--- config.mk ---
export PLATFORM = asap7
export DESIGN_NAME = mmio_gpio_bank
export DESIGN_NICKNAME = d
export VERILOG_FILES = /design/src/rtl/mmio_gpio_pkg.sv /design/src/rtl/mmio_gpio_bank_btn_debounce.sv /design/src/rtl/mmio_gpio_bank.sv
export SDC_FILE = /design/constraint.sdc
export NUM_CORES = 1
export LEC_CHECK = 0
export BUFFER_PORTS_ARGS = -buffer_cell BUFx4_ASAP7_75t_R
export CORE_AREA = 1 1 19.6 19.8
export CORNER = WC
export DETAILED_ROUTE_END_ITERATION = 8
export DIE_AREA = 0 0 20.6 20.8
export PLACE_DENSITY = 0.68
export RECOVER_POWER = 100
export SLEW_MARGIN = 20
export SYNTH_ARGS = -nofsm -noshare
export SYNTH_HDL_FRONTEND = slang
export SYNTH_SLANG_ARGS = --single-unit
export TNS_END_PERCENT = 5
--- constraint.sdc ---
# times in ps, capacitances in fF
create_clock -name data_clk -period 990 [get_ports data_clk]
set_input_delay 49.5 -clock data_clk [delete_from_list [all_inputs] [get_ports data_clk]]
set_output_delay 49.5 -clock data_clk [all_outputs]
set_load 3 [all_outputs]
--- src/rtl/mmio_gpio_pkg.sv ---
// ============================================================================
//  Module      : mmio_gpio_pkg
//  Description : Shared definitions for the memory-mapped GPIO bank. Holds
//                the byte offsets of the register window, the ID constant,
//                the word-index enum used by the address decoder and a
//                helper that builds low-order bit masks.
//  Options     : none (the MMIO_GPIO_FALL_EDGE_EN macro is consumed by the
//                modules that import this package)
//  Revision    : 1.0 - initial release
// ============================================================================
`default_nettype none

package mmio_gpio_pkg;

    // Byte offsets inside the 64-byte window
    localparam logic [5:0] OFF_ID   = 6'h00;
    localparam logic [5:0] OFF_SW   = 6'h04;
    localparam logic [5:0] OFF_BTN  = 6'h08;
    localparam logic [5:0] OFF_EVT  = 6'h0C;
    localparam logic [5:0] OFF_IEN  = 6'h10;
    localparam logic [5:0] OFF_LED  = 6'h14;
    localparam logic [5:0] OFF_LSET = 6'h18;
    localparam logic [5:0] OFF_LCLR = 6'h1C;

    // Reads back as ASCII "GPIO"
    localparam logic [31:0] GPIO_ID = 32'h4750_494F;

    // Bit position of the first falling-edge event / enable bit
    localparam int FALL_BASE = 16;

    // Word index (addr[5:2]) of each register
    typedef enum logic [3:0] {
        IDX_ID   = 4'(OFF_ID   >> 2),
        IDX_SW   = 4'(OFF_SW   >> 2),
        IDX_BTN  = 4'(OFF_BTN  >> 2),
        IDX_EVT  = 4'(OFF_EVT  >> 2),
        IDX_IEN  = 4'(OFF_IEN  >> 2),
        IDX_LED  = 4'(OFF_LED  >> 2),
        IDX_LSET = 4'(OFF_LSET >> 2),
        IDX_LCLR = 4'(OFF_LCLR >> 2)
    } reg_idx_e;

    // Mask with the lowest 'width' bits set (width 0..32)
    function automatic logic [31:0] low_mask(input int width);
        return 32'((64'd1 << width) - 64'd1);
    endfunction

endpackage

`default_nettype wire

--- src/rtl/mmio_gpio_bank_btn_debounce.sv ---
// ============================================================================
//  Module      : btn_debounce
//  Description : One push-button input path: 2-flop synchroniser, stability
//                counter, accepted level and one-cycle edge pulses that are
//                coincident with the level change.
//  Options     : MMIO_GPIO_FALL_EDGE_EN adds the 'fall' pulse output.
//  Ports       : data_clk  - clock
//                rst       - asynchronous active-high reset
//                btn_raw   - raw asynchronous button
//                level     - debounced level
//                rise      - one-cycle pulse on a 0->1 level change
//                fall      - one-cycle pulse on a 1->0 level change (option)
//  Revision    : 1.0 - initial release
// ============================================================================
`default_nettype none

module btn_debounce
    import mmio_gpio_pkg::*;
#(
    parameter int DEBOUNCE_CYCLES = 20000
) (
    input  logic data_clk,
    input  logic rst,
    input  logic btn_raw,
    output logic level,
    output logic rise
`ifdef MMIO_GPIO_FALL_EDGE_EN
    ,
    output logic fall
`endif
);

    localparam int             CW     = $clog2(DEBOUNCE_CYCLES + 1);
    localparam logic [CW-1:0]  C_LAST = CW'(DEBOUNCE_CYCLES - 1);

    logic          r_s1;
    logic          r_s2;
    logic [CW-1:0] r_cnt;
    logic          r_level;
    logic          r_rise;
`ifdef MMIO_GPIO_FALL_EDGE_EN
    logic          r_fall;
`endif

    // The counter only runs while the synchronised input disagrees with the
    // accepted level; any return to agreement (a bounce) restarts it.
    always_ff @(posedge data_clk or posedge rst) begin
        if (rst) begin
            r_s1    <= 1'b0;
            r_s2    <= 1'b0;
            r_cnt   <= '0;
            r_level <= 1'b0;
            r_rise  <= 1'b0;
`ifdef MMIO_GPIO_FALL_EDGE_EN
            r_fall  <= 1'b0;
`endif
        end else begin
            r_s1   <= btn_raw;
            r_s2   <= r_s1;
            r_rise <= 1'b0;
`ifdef MMIO_GPIO_FALL_EDGE_EN
            r_fall <= 1'b0;
`endif
            if (r_s2 != r_level) begin
                if (r_cnt == C_LAST) begin
                    r_level <= r_s2;
                    r_cnt   <= '0;
                    r_rise  <= r_s2;
`ifdef MMIO_GPIO_FALL_EDGE_EN
                    r_fall  <= ~r_s2;
`endif
                end else begin
                    r_cnt <= r_cnt + 1'b1;
                end
            end else begin
                r_cnt <= '0;
            end
        end
    end

    assign level = r_level;
    assign rise  = r_rise;
`ifdef MMIO_GPIO_FALL_EDGE_EN
    assign fall  = r_fall;
`endif

endmodule

`default_nettype wire

--- src/rtl/mmio_gpio_bank.sv ---
// ============================================================================
//  Module      : mmio_gpio_bank
//  Description : Memory-mapped GPIO bank on the CPU data bus. 16-word window
//                with ID, synchronised switches, debounced buttons, sticky
//                W1C edge events, irq enables, LED register with atomic
//                set/clear and a registered 1-cycle read port.
//  Options     : MMIO_GPIO_FALL_EDGE_EN - capture falling-edge events in
//                bits [16+NUM_BTN-1:16] of EVT and IEN (NUM_BTN <= 16).
//  Ports       : data_clk, rst (async, active-high)
//                addr, write_data, wen, ren    - bus request
//                read_data, read_valid         - registered read response
//                buttons, switches             - raw asynchronous inputs
//                led                           - LED drive
//                irq                           - level interrupt request
//  Revision    : 1.0 - initial release
// ============================================================================
`default_nettype none

module mmio_gpio_bank
    import mmio_gpio_pkg::*;
#(
    parameter int          NUM_BTN         = 5,
    parameter int          NUM_SW          = 24,
    parameter int          NUM_LED         = 24,
    parameter int          DEBOUNCE_CYCLES = 20000,
    parameter logic [15:0] BASE_ADDR       = 16'h0040
) (
    input  logic               data_clk,
    input  logic               rst,
    input  logic [15:0]        addr,
    input  logic [31:0]        write_data,
    input  logic               wen,
    input  logic               ren,
    output logic [31:0]        read_data,
    output logic               read_valid,
    input  logic [NUM_BTN-1:0] buttons,
    input  logic [NUM_SW-1:0]  switches,
    output logic [NUM_LED-1:0] led,
    output logic               irq
);

`ifdef MMIO_GPIO_FALL_EDGE_EN
    localparam logic [31:0] C_EVT_MASK = low_mask(NUM_BTN) | (low_mask(NUM_BTN) << FALL_BASE);
`else
    localparam logic [31:0] C_EVT_MASK = low_mask(NUM_BTN);
`endif

    logic [NUM_SW-1:0]  r_sw_s1;
    logic [NUM_SW-1:0]  r_sw_s2;
    logic [31:0]        r_evt;
    logic [31:0]        r_ien;
    logic [NUM_LED-1:0] r_led;
    logic               r_irq;
    logic [31:0]        r_rdata;
    logic               r_rvalid;

    logic [NUM_BTN-1:0] w_level;
    logic [NUM_BTN-1:0] w_rise;
`ifdef MMIO_GPIO_FALL_EDGE_EN
    logic [NUM_BTN-1:0] w_fall;
`endif
    logic               w_sel;
    reg_idx_e           w_idx;
    logic               w_wr;
    logic [31:0]        w_clr;
    logic [31:0]        w_evt_set;
    logic [31:0]        w_rd_val;
    logic [1:0]         w_unused_addr;

    assign w_sel         = (addr[15:6] == BASE_ADDR[15:6]);
    assign w_idx         = reg_idx_e'(addr[5:2]);
    assign w_wr          = wen & w_sel;
    assign w_clr         = (w_wr && (w_idx == IDX_EVT)) ? write_data : 32'd0;
    assign w_unused_addr = addr[1:0];

    // ------------------------------------------------------------------
    // Per-button debounce
    // ------------------------------------------------------------------
    for (genvar gi = 0; gi < NUM_BTN; gi++) begin : g_btn
        btn_debounce #(
            .DEBOUNCE_CYCLES (DEBOUNCE_CYCLES)
        ) u_debounce (
            .data_clk (data_clk),
            .rst      (rst),
            .btn_raw  (buttons[gi]),
            .level    (w_level[gi]),
            .rise     (w_rise[gi])
`ifdef MMIO_GPIO_FALL_EDGE_EN
            ,
            .fall     (w_fall[gi])
`endif
        );
    end

    always_comb begin
        w_evt_set                = 32'd0;
        w_evt_set[NUM_BTN-1:0]   = w_rise;
`ifdef MMIO_GPIO_FALL_EDGE_EN
        w_evt_set[FALL_BASE +: NUM_BTN] = w_fall;
`endif
    end

    // ------------------------------------------------------------------
    // Read mux (pre-write state, so a same-cycle write is not visible)
    // ------------------------------------------------------------------
    always_comb begin
        w_rd_val = 32'd0;
        case (w_idx)
            IDX_ID:  w_rd_val = GPIO_ID;
            IDX_SW:  w_rd_val = 32'(r_sw_s2);
            IDX_BTN: w_rd_val = 32'(w_level);
            IDX_EVT: w_rd_val = r_evt;
            IDX_IEN: w_rd_val = r_ien;
            IDX_LED: w_rd_val = 32'(r_led);
            default: w_rd_val = 32'd0;
        endcase
    end

    // ------------------------------------------------------------------
    // Registers
    // ------------------------------------------------------------------
    always_ff @(posedge data_clk or posedge rst) begin
        if (rst) begin
            r_sw_s1  <= '0;
            r_sw_s2  <= '0;
            r_evt    <= 32'd0;
            r_ien    <= 32'd0;
            r_led    <= '0;
            r_irq    <= 1'b0;
            r_rdata  <= 32'd0;
            r_rvalid <= 1'b0;
        end else begin
            r_sw_s1 <= switches;
            r_sw_s2 <= r_sw_s1;

            // New edges take priority over a simultaneous W1C
            r_evt <= (w_evt_set | (r_evt & ~w_clr)) & C_EVT_MASK;
            r_irq <= |(r_evt & r_ien);

            if (w_wr) begin
                case (w_idx)
                    IDX_IEN:  r_ien <= write_data & C_EVT_MASK;
                    IDX_LED:  r_led <= write_data[NUM_LED-1:0];
                    IDX_LSET: r_led <= r_led | write_data[NUM_LED-1:0];
                    IDX_LCLR: r_led <= r_led & ~write_data[NUM_LED-1:0];
                    default:  ;
                endcase
            end

            if (ren && w_sel) begin
                r_rdata  <= w_rd_val;
                r_rvalid <= 1'b1;
            end else begin
                r_rvalid <= 1'b0;
            end
        end
    end

    assign read_data  = r_rdata;
    assign read_valid = r_rvalid;
    assign led        = r_led;
    assign irq        = r_irq;

endmodule

`default_nettype wire

==> results of run 1 <==
[worst max-delay path, cell delays in order]
cell,delay [ps]
BUFx2,23
BUFx2,27
BUFx2,27
BUFx4,37
BUFx2,29
INVx1,69
BUFx2,164
BUFx2,194
BUFx5,149
[layer usage]
layer  vias up  global-route usage (%)
M1        3674                       -
M2        5511                    20.0
M3         595                    15.8
M4          98                    2.10
M5           0                    2.34
M6           0                       0
M7           -                       0
[state kept, by name, indices dropped and copies added, names as in the netlist]
name,cells
g_btn.u_debounce.level,5
g_btn.u_debounce.r_cnt,75
g_btn.u_debounce.r_s1,5
g_btn.u_debounce.r_s2,5
g_btn.u_debounce.rise,5
irq,1
led,24
r_evt,5
r_ien,5
r_sw_s1,24
r_sw_s2,24
read_data,25
read_valid,1
[cells in the mapped netlist, types with 2 or more instances]
library cell,instances
BUFx2,46
BUFx3,2
OR4x2,2
AO22x1,24
XOR2x2,17
BUFx6f,2
NAND3x1,2
OA211x2,8
OR5x1,16
NOR2x1,11
AOI21x1,20
OR4x1,20
XNOR2x2,4
NAND2x1,40
OA22x2,20
AND3x1,64
OR3x1,56
DFFASRHQNx1,204
INVx1,139
OA21x2,24
OR2x2,14
AOI22x1,7
OA31x2,4
AO21x1,5
OAI22x1,4
AO222x2,4
AND2x2,24
OA222x2,2
OAI21x1,30
AND4x1,24
AND5x1,3
[where the power goes]
group | leakage (nW) | total (mW) | internal, mW | switching (mW)
combinational | 1260 | 0.0404 | 0.0188 | 0.0203
sequential | 451 | 0.137 | 0.134 | 0.00287
clock | 138 | 0.177 | 0.110 | 0.0665
[worst paths after layout]
path                       slack (ps)                         start  depth (start not counted)                             to
setup / recovery                  300                           rst                          9       g_btn[1].u_debounce.rise
hold / removal                      9                write_data[22]                          4                        led[22]
setup reg to reg                  535  g_btn[1].u_debounce.r_cnt[0]                          4  g_btn[1].u_debounce.r_cnt[10]
hold reg to reg                    58                   r_sw_s1[19]                          1                    r_sw_s2[19]
max in group data_clk             508                      addr[14]                          6                  read_data[26]
min in group asynchronous          57                           rst                          6  g_btn[1].u_debounce.r_cnt[10]
[what timing repair did]
item                                    4_1_cts  5_1_grt
endpoints found under the setup margin        0        0
hold buffers                                171       14
hold endpoints to repair                    159       22
gates resized for setup                       0        0
[cells by family (layout without fill, tap and decap cells)]
| group | after synthesis | in the layout | share of synthesized area [%] |
|---|---|---|---|
| other cells | 2 | 208 | 0.0643 |
| flops | 204 | 204 | 56.9 |
| compound gates | 153 | 153 | 14.3 |
| simple gates | 278 | 278 | 19.0 |
| buf+inv | 190 | 504 | 7.32 |
| xor+xnor | 21 | 21 | 2.48 |
[layout make-up]
type / count / share of cell area, %
multi-input combinational: 452 / 27.1
tap: 138 / 2.24
timing repair buffer: 317 / 14.9
clock inverter: 1 / 0.0406
clock buffer: 46 / 4.09
sequential: 204 / 43.1
inverter: 140 / 3.42
tie: 208 / 5.07
==> flow_summary.json, run 1 <==
{
  "status": "completed",
  "h-tree-depth": 1,
  "syn2layout_area_growth_pct": 31.9,
  "final_antenna_net_count": 0,
  "placed_area_um2": 158,
  "mappedNetlistArea_um2": 136,
  "fp.coreArea_um2": 345,
  "design_area_um2": 179,
  "grt_overflow": 0,
  "grt_pass1_wl_um": 4640,
  "ys_warn_count": 1,
  "dieHeight_um": 20.8,
  "hold_slack_ps": 9.26,
  "p_leak_nw": 1840,
  "crit_path_start_kind": "primary input",
  "die_area_um2": 428,
  "track_usage_pct": 8.18,
  "clock-root-buffer": "BUFx4",
  "rows": 69,
  "drive_gt1_share_pct": 35.7,
  "io_buffers": 124,
  "relSlewSlack_pct": 1.10,
  "detail_route.first_pass.iterations": 4,
  "finalCriticalPeriod_ps": 690,
  "power_density_nw_per_um2": 1970,
  "diodes": 0,
  "synth_flop_cell": "DFFASRHQNx1",
  "cp-end-kind": "asynchronous set/reset pin",
  "grt_pass1_vias": 9113,
  "gp_congestion": 0.574,
  "m4_length_um": 311,
  "async_reset_ff_share_pct": 100,
  "ios": 139,
  "clock_latency_ps": 143,
  "cts_buffer_depth": 3,
  "fin_crit_sh_pct": 69.7,
  "grt_max_degree": 99,
  "tightest_slew_ps": 316,
  "dr_wl_m3_um": 1390,
  "routed_via_density": 6.56,
  "fp.dieW_um": 20.6,
  "routed_wirelength_um": 2920,
  "multi_input_area_um2": 48.6,
  "ys_seq_elements": 204,
  "nFillCells": 1713,
  "setup_ws_ps": 300,
  "clock_skew_ps": 12.6,
  "cts_buffers": 26,
  "initial_core_util_pct": 39.4,
  "stdcell_count": 1506,
  "cts_tree": "built",
  "synth_seq_area_share_pct": 56.9,
  "yosysTopAreaCell": "DFFASRHQNx1",
  "clock-sinks": 204,
  "utilization_pct": 52.0,
  "worstPathRequired_ps": 1151,
  "synth_top_area_share_pct": 56.9,
  "final_hold_viol_count": 0,
  "synthTopCellsByArea": "DFFASRHQNx1, INVx1, AND3x1, OR3x1, NAND2x1",
  "setup_tns_ps": 0,
  "syn_avg_cell_area_um2": 0.160,
  "final_cell_mix": "DFFASRHQNx1, TIEHIx1, BUFx2, INVx1, BUFx4",
  "drt-m2-wl_um": 1100,
  "place_inst": 1272,
  "clk_pin_slew_ps": 23,
  "dp_hpwl_um": 1970,
  "finalSetupViolations": 0,
  "netlist_instances": 848,
  "synth.distinct_cells": 37,
  "place_ws_ps": 442,
  "arrival_ps": 851,
  "irDropWorstVdd_uv": 780,
  "wl_per_cell_um": 1.94,
  "highest_layer": "M5",
  "nets": 1430,
  "dr_total_vias": 9878,
  "drc_errors": 0,
  "fmax_mhz": 1450,
  "cts_setup_buffers": 0,
  "maxCapViolCount": 0,
  "seqCellArea_um2": 77.3,
  "rsz0062_at_grt": "false",
  "power.total_mw": 0.354,
  "critPathKind": "primary input to asynchronous set/reset pin",
  "finalMaxSlewViolations": 0,
  "hp-class": "primary input to flip-flop",
  "drt_first_iter_violations": 272,
  "crit_fanout": 75
}
Note: power is estimated with default switching activity, not from simulation.
==> run 2: changes to the inputs <==
- ABC_AREA: default -> 1
- CORE_AREA: 1 1 19.6 19.8 -> 1 1 20.7 20.9
- DIE_AREA: 0 0 20.6 20.8 -> 0 0 21.7 21.9
- PLACE_DENSITY: 0.68 -> 0.66
- clock period: 990 -> 670 ps (I/O delays scaled with it)
==> flow_summary.json, run 2 <==
{
  "stdcell_count": 1802,
  "routed_via_density": 6.01,
  "cts_setup_buffers": 0,
  "syn2layout_area_growth_pct": 31.4,
  "mappedNetlistArea_um2": 154,
  "critPathMaxStageDelay_ps": 107,
  "cp-end-kind": "flip-flop",
  "m4_length_um": 207,
  "hp-class": "primary input to flip-flop",
  "cp_cell_sequence": "NOR2x2, NAND2x1, NOR2x1, NAND2x1, NOR2x1, NAND2x1, NAND2x1, NOR2x2",
  "nets": 1718,
  "synth_flop_cell": "DFFASRHQNx1",
  "dieHeight_um": 21.9,
  "synth_top_area_share_pct": 50.4,
  "io_buffers": 124,
  "clock_latency_ps": 147,
  "nFillCells": 1982,
  "drive_gt1_share_pct": 30.0,
  "path_delay_family": "simple AND/OR/NAND/NOR gates",
  "path_buf_inv": 0,
  "finalSetupViolations": 0,
  "track_usage_pct": 7.96,
  "setup_tns_ps": 0,
  "final_hold_viol_count": 0,
  "relSlewSlack_pct": -78.4,
  "clk_pin_slew_ps": 24,
  "grt_pass1_wl_um": 5030,
  "dr_wl_m3_um": 1590,
  "clock-root-buffer": "BUFx4",
  "status": "finished with violations",
  "utilization_pct": 52.1,
  "rows": 73,
  "clock_skew_ps": 13.9,
  "ys_seq_elements": 204,
  "maxCapViolCount": 0,
  "async_reset_ff_share_pct": 100,
  "initial_core_util_pct": 39.6,
  "grt_max_degree": 86,
  "synth_seq_area_share_pct": 50.4,
  "synth.distinct_cells": 34,
  "synth_common_cells": "INVx1, DFFASRHQNx1, NAND2x1, OAI21x1, AND3x1",
  "fp.dieW_um": 21.7,
  "cts_buffer_depth": 3,
  "dr_total_vias": 10833,
  "fin_crit_sh_pct": 71.7,
  "p_leak_nw": 2100,
  "critPathKind": "flip-flop to flip-flop",
  "h-tree-depth": 1,
  "power.total_mw": 0.515,
  "grt_overflow": 0,
  "worstPathRequired_ps": 785,
  "drc_errors": 0,
  "syn_avg_cell_area_um2": 0.146,
  "power_density_nw_per_um2": 2550,
  "grt_pass1_vias": 10426,
  "irDropWorstVdd_uv": 936,
  "cpMostUsedCell": "NAND2x1",
  "design_area_um2": 202,
  "multi_input_area_um2": 61.9,
  "detail_route.first_pass.iterations": 4,
  "clock-sinks": 204,
  "layout_commonest_cell": "BUFx2",
  "finalMaxSlewViolations": 173,
  "cts_buffers": 27,
  "drt-m2-wl_um": 1210,
  "diodes": 0,
  "final_antenna_net_count": 0,
  "ys_warn_count": 1,
  "regMostFlops": "g_btn.u_debounce.r_cnt",
  "synthTopCellsByArea": "DFFASRHQNx1, OAI21x1, NAND2x1, INVx1, AND3x1",
  "fmax_mhz": 2080,
  "drt_first_iter_violations": 256,
  "place_inst": 1504,
  "crit_path_start_kind": "flip-flop",
  "dp_hpwl_um": 2120,
  "fp.coreArea_um2": 387,
  "die_area_um2": 475,
  "routed_wirelength_um": 3100,
  "wl_per_cell_um": 1.72,
  "crit_fanout": 7,
  "rsz0062_at_grt": "false",
  "crit_path_top_delay_cell": "DFFASRHQNx1",
  "seqCellArea_um2": 77.3,
  "yosysTopAreaCell": "DFFASRHQNx1",
  "ios": 139,
  "placed_area_um2": 177,
  "largest_register_ffs": 75,
  "cts_tree": "built",
  "tightest_slew_ps": 571,
  "netlist_instances": 1049,
  "violations": "slew limit",
  "final_cell_mix": "BUFx2, INVx1, DFFASRHQNx1, TIEHIx1, NAND2x1",
  "finalCriticalPeriod_ps": 481,
  "synth_most_common_cell": "INVx1",
  "rrSetupSlack_ps": 189,
  "gp_congestion": 0.546,
  "arrival_ps": 596
}
## run 2: worst paths after layout
path / from / to / cells after the start
min in group asynchronous: rst / g_btn[4].u_debounce.r_cnt[12] / 4
max in group asynchronous: rst / r_sw_s1[13] / 5
max: g_btn[2].u_debounce.r_cnt[0] / g_btn[2].u_debounce.r_cnt[14] / 8
max reg2reg: g_btn[2].u_debounce.r_cnt[0] / g_btn[2].u_debounce.r_cnt[14] / 8
min: addr[4] / led[1] / 6
min reg2reg: r_sw_s1[18] / r_sw_s2[18] / 1
## run 2: layer usage
| metal | GRT usage [%] | vias to the layer above | part of all wire, % |
|---|---|---|---|
| M1 | - | 4246 | - |
| M2 | 18.5 | 6025 | 39 |
| M3 | 16.7 | 442 | 51 |
| M4 | 1.57 | 120 | 6.7 |
| M5 | 1.96 | 0 | 3.1 |
| M6 | 0 | 0 | 0 |
| M7 | 0 | - | 0 |
## run 2: power by group
part,switching (mW),total [mW],internal (mW)
combinational,0.0340,0.0649,0.0294
sequential,0.00328,0.188,0.184
clock,0.0992,0.262,0.163
## run 2: kinds of logic after synthesis
logic type / count (synthesis) / share of synthesized area [%]
flip-flops: 204 / 50.4
buffers and inverters: 257 / 8.65
XOR/XNOR: 8 / 0.836
AO/OA/AOI/OAI: 201 / 15.7
AND/OR/NAND/NOR: 377 / 24.4
other: 2 / 0.0570
## run 2: layout make-up
class	instances	area share (%)
inverters	226	4.94
tie cells	208	4.51
clock buffers	47	3.66
repair buffers	384	15.7
well taps	146	2.11
clock inverters	1	0.0361
flip-flops and latches	204	38.3
multi-input cells	586	30.7
## run 2: timing repair
item                                   CTS  global route
endpoints found under the hold margin  153            20
gates resized for setup                  0             0
hold buffers                           231            19
## run 2: metrics by stage
stage / worst slack (ps) / hold WS (ps)
final: 189 / 6.53
after global routing: 169 / 0.303
after CTS: 267 / 0.0126
after detailed placement: 228 / 52.1
after global placement: 230 / 52.0
after floorplan: 158 / 14.6
## run 2: worst min-delay path: cells and delay by family
kind / cells / cell delay [ps]
AOI/OAI and AO/OA: 2 / 42
buffers and inverters: 2 / 42
and+or+nand+nor: 2 / 59
==> run 3: changes to the inputs <==
- ABC_AREA: 1 -> 0
- CORE_AREA: 1 1 20.7 20.9 -> 1 1 19.6 19.8
- DIE_AREA: 0 0 21.7 21.9 -> 0 0 20.6 20.8
- clock period: 670 -> 490 ps (I/O delays scaled with it)
==> flow_summary.json, run 3 (synthesis results as in run 1) <==
{
  "status": "finished with violations",
  "violations": "slew limit",
  "rrSetupSlack_ps": 45,
  "seqCellArea_um2": 77.3,
  "dp_hpwl_um": 1970,
  "irDropWorstVdd_uv": 1280,
  "crit_path_top_delay_cell": "OR5x1",
  "m2_usage_pct": 20.1,
  "fin_crit_sh_pct": 90.8,
  "critPathMaxStageDelay_ps": 116,
  "cts_buffers": 25,
  "ios": 139,
  "critPathKind": "flip-flop to flip-flop",
  "clock-root-buffer": "BUFx4",
  "crit_path_start_kind": "flip-flop",
  "die_area_um2": 428,
  "drive_gt1_share_pct": 38.3,
  "wl_per_cell_um": 1.90,
  "routed_via_density": 6.51,
  "fp.dieW_um": 20.6,
  "arrival_ps": 574,
  "dr_wl_m3_um": 1440,
  "cpMostUsedCell": "OR5x1",
  "nets": 1488,
  "grt_pass1_vias": 9448,
  "clock_latency_ps": 139,
  "dieHeight_um": 20.8,
  "p_leak_nw": 1920,
  "clock_skew_ps": 8.93,
  "gp_congestion": 0.573,
  "r2r_cells": 4,
  "largest_register_ffs": 75,
  "ctsResizeCount": 0,
  "rows": 69,
  "hp-class": "primary input to flip-flop",
  "r2r-start": "g_btn[0].u_debounce.r_cnt[3]",
  "cp_cell_sequence": "OR5x1, OR5x1, OA21x2, OA211x2",
  "final_hold_viol_count": 0,
  "grt-busiest-layer": "M2",
  "grt_pass1_wl_um": 4700,
  "initial_core_util_pct": 39.4,
  "track_usage_pct": 8.30,
  "postCtsHoldBufs": 227,
  "crit_path_end": "g_btn[0].u_debounce.r_cnt[13]",
  "nFillCells": 1723,
  "clock-sinks": 204,
  "finalMaxSlewViolations": 78,
  "drc_errors": 0,
  "m4_length_um": 315,
  "relSlewSlack_pct": -72.5,
  "regMostFlops": "g_btn.u_debounce.r_cnt",
  "fp.coreArea_um2": 345,
  "final_cell_mix": "BUFx2, DFFASRHQNx1, TIEHIx1, INVx1, BUFx4",
  "fmax_mhz": 2250,
  "use_m4_pct": 1.90,
  "cts_tree": "built",
  "multi_input_area_um2": 48.6,
  "drt-m2-wl_um": 1140,
  "power_density_nw_per_um2": 3760,
  "final_antenna_net_count": 0,
  "io_buffers": 124,
  "tightest_slew_ps": 552,
  "r2r-end": "g_btn[0].u_debounce.r_cnt[13]",
  "utilization_pct": 53.0,
  "layout_commonest_cell": "BUFx2",
  "worstPathRequired_ps": 619,
  "maxCapViolCount": 0,
  "syn2layout_area_growth_pct": 34.5,
  "cts_buffer_depth": 3,
  "rsz0062_at_grt": "false",
  "routed_wirelength_um": 2970,
  "diodes": 0,
  "crit_fanout": 9,
  "clk_pin_slew_ps": 24,
  "hold_path_startpoint": "addr[4]",
  "finalSetupViolations": 0,
  "dr_total_vias": 10175,
  "detail_route.first_pass.iterations": 4,
  "crit_start": "g_btn[0].u_debounce.r_cnt[3]",
  "hold_slack_ps": 5.97,
  "cp-end-kind": "flip-flop",
  "cts_setup_buffers": 0,
  "finalCriticalPeriod_ps": 445,
  "drt_first_iter_violations": 365,
  "grt_max_degree": 78,
  "use_m3_pct": 16.9,
  "setup_tns_ps": 0,
  "grt_overflow": 0,
  "h-tree-depth": 1
}
[run 3: cell count changes in the layout (fill, tap and decap cells not counted), moves of 25 or more]
cell	previous run	this run
AOI21x1	54	20
INVx1	221	139
NAND2x1	128	40
NAND3x1	27	2
NOR2x1	81	11
OAI21x1	101	30
OR3x1	6	56
[run 3: cell type report]
class / count / area share [%]
tie cells: 208 / 4.97
well taps: 138 / 2.20
multi-input cells: 452 / 26.6
repair buffers: 376 / 17.0
clock inverters: 2 / 0.0877
inverters: 140 / 3.36
clock buffers: 42 / 3.50
flip-flops and latches: 204 / 42.3
[run 3: power by group]
| part | internal (mW) | leakage [nW] | switching (mW) | total (mW) |
|---|---|---|---|---|
| clock network | 0.193 | 120 | 0.135 | 0.327 |
| logic | 0.0411 | 1340 | 0.0429 | 0.0854 |
| registers | 0.270 | 451 | 0.00506 | 0.276 |
[run 3: worst min path at each step]
stage	to	slack, ps	cells after the start
after floorplan	g_btn[0].u_debounce.r_s1	6	0
after global placement	g_btn[3].u_debounce.r_s1	43	1
after detailed placement	g_btn[3].u_debounce.r_s1	43	1
after CTS	r_sw_s1[17]	0.2	5
after global routing	r_ien[2]	0.04	5
final	read_data[8]	6	4
[run 3: layer usage]
layer	share of wire, %	up-vias
M1	-	3788
M6	0	0
M3	49	617
M4	11	79
M5	2.5	0
M2	38	5691
M7	0	-
[run 3: critical path: cells and delay by family, from the launching register on]
kind,cells,cell delay [ps]
compound gates,2,119
flops,1,104
simple gates,2,210
[run 3: per-stage QoR]
stage,setup WS (ps),instance area [um2],instances,total power [mW]
detailed placement,51.1,160,1286,0.344
floorplan,41.0,145,1054,0.322
global route,29.4,183,1562,0.710
CTS,45.6,183,1557,0.690
global placement,52.6,160,1286,0.344
finish,45.2,183,1562,0.688
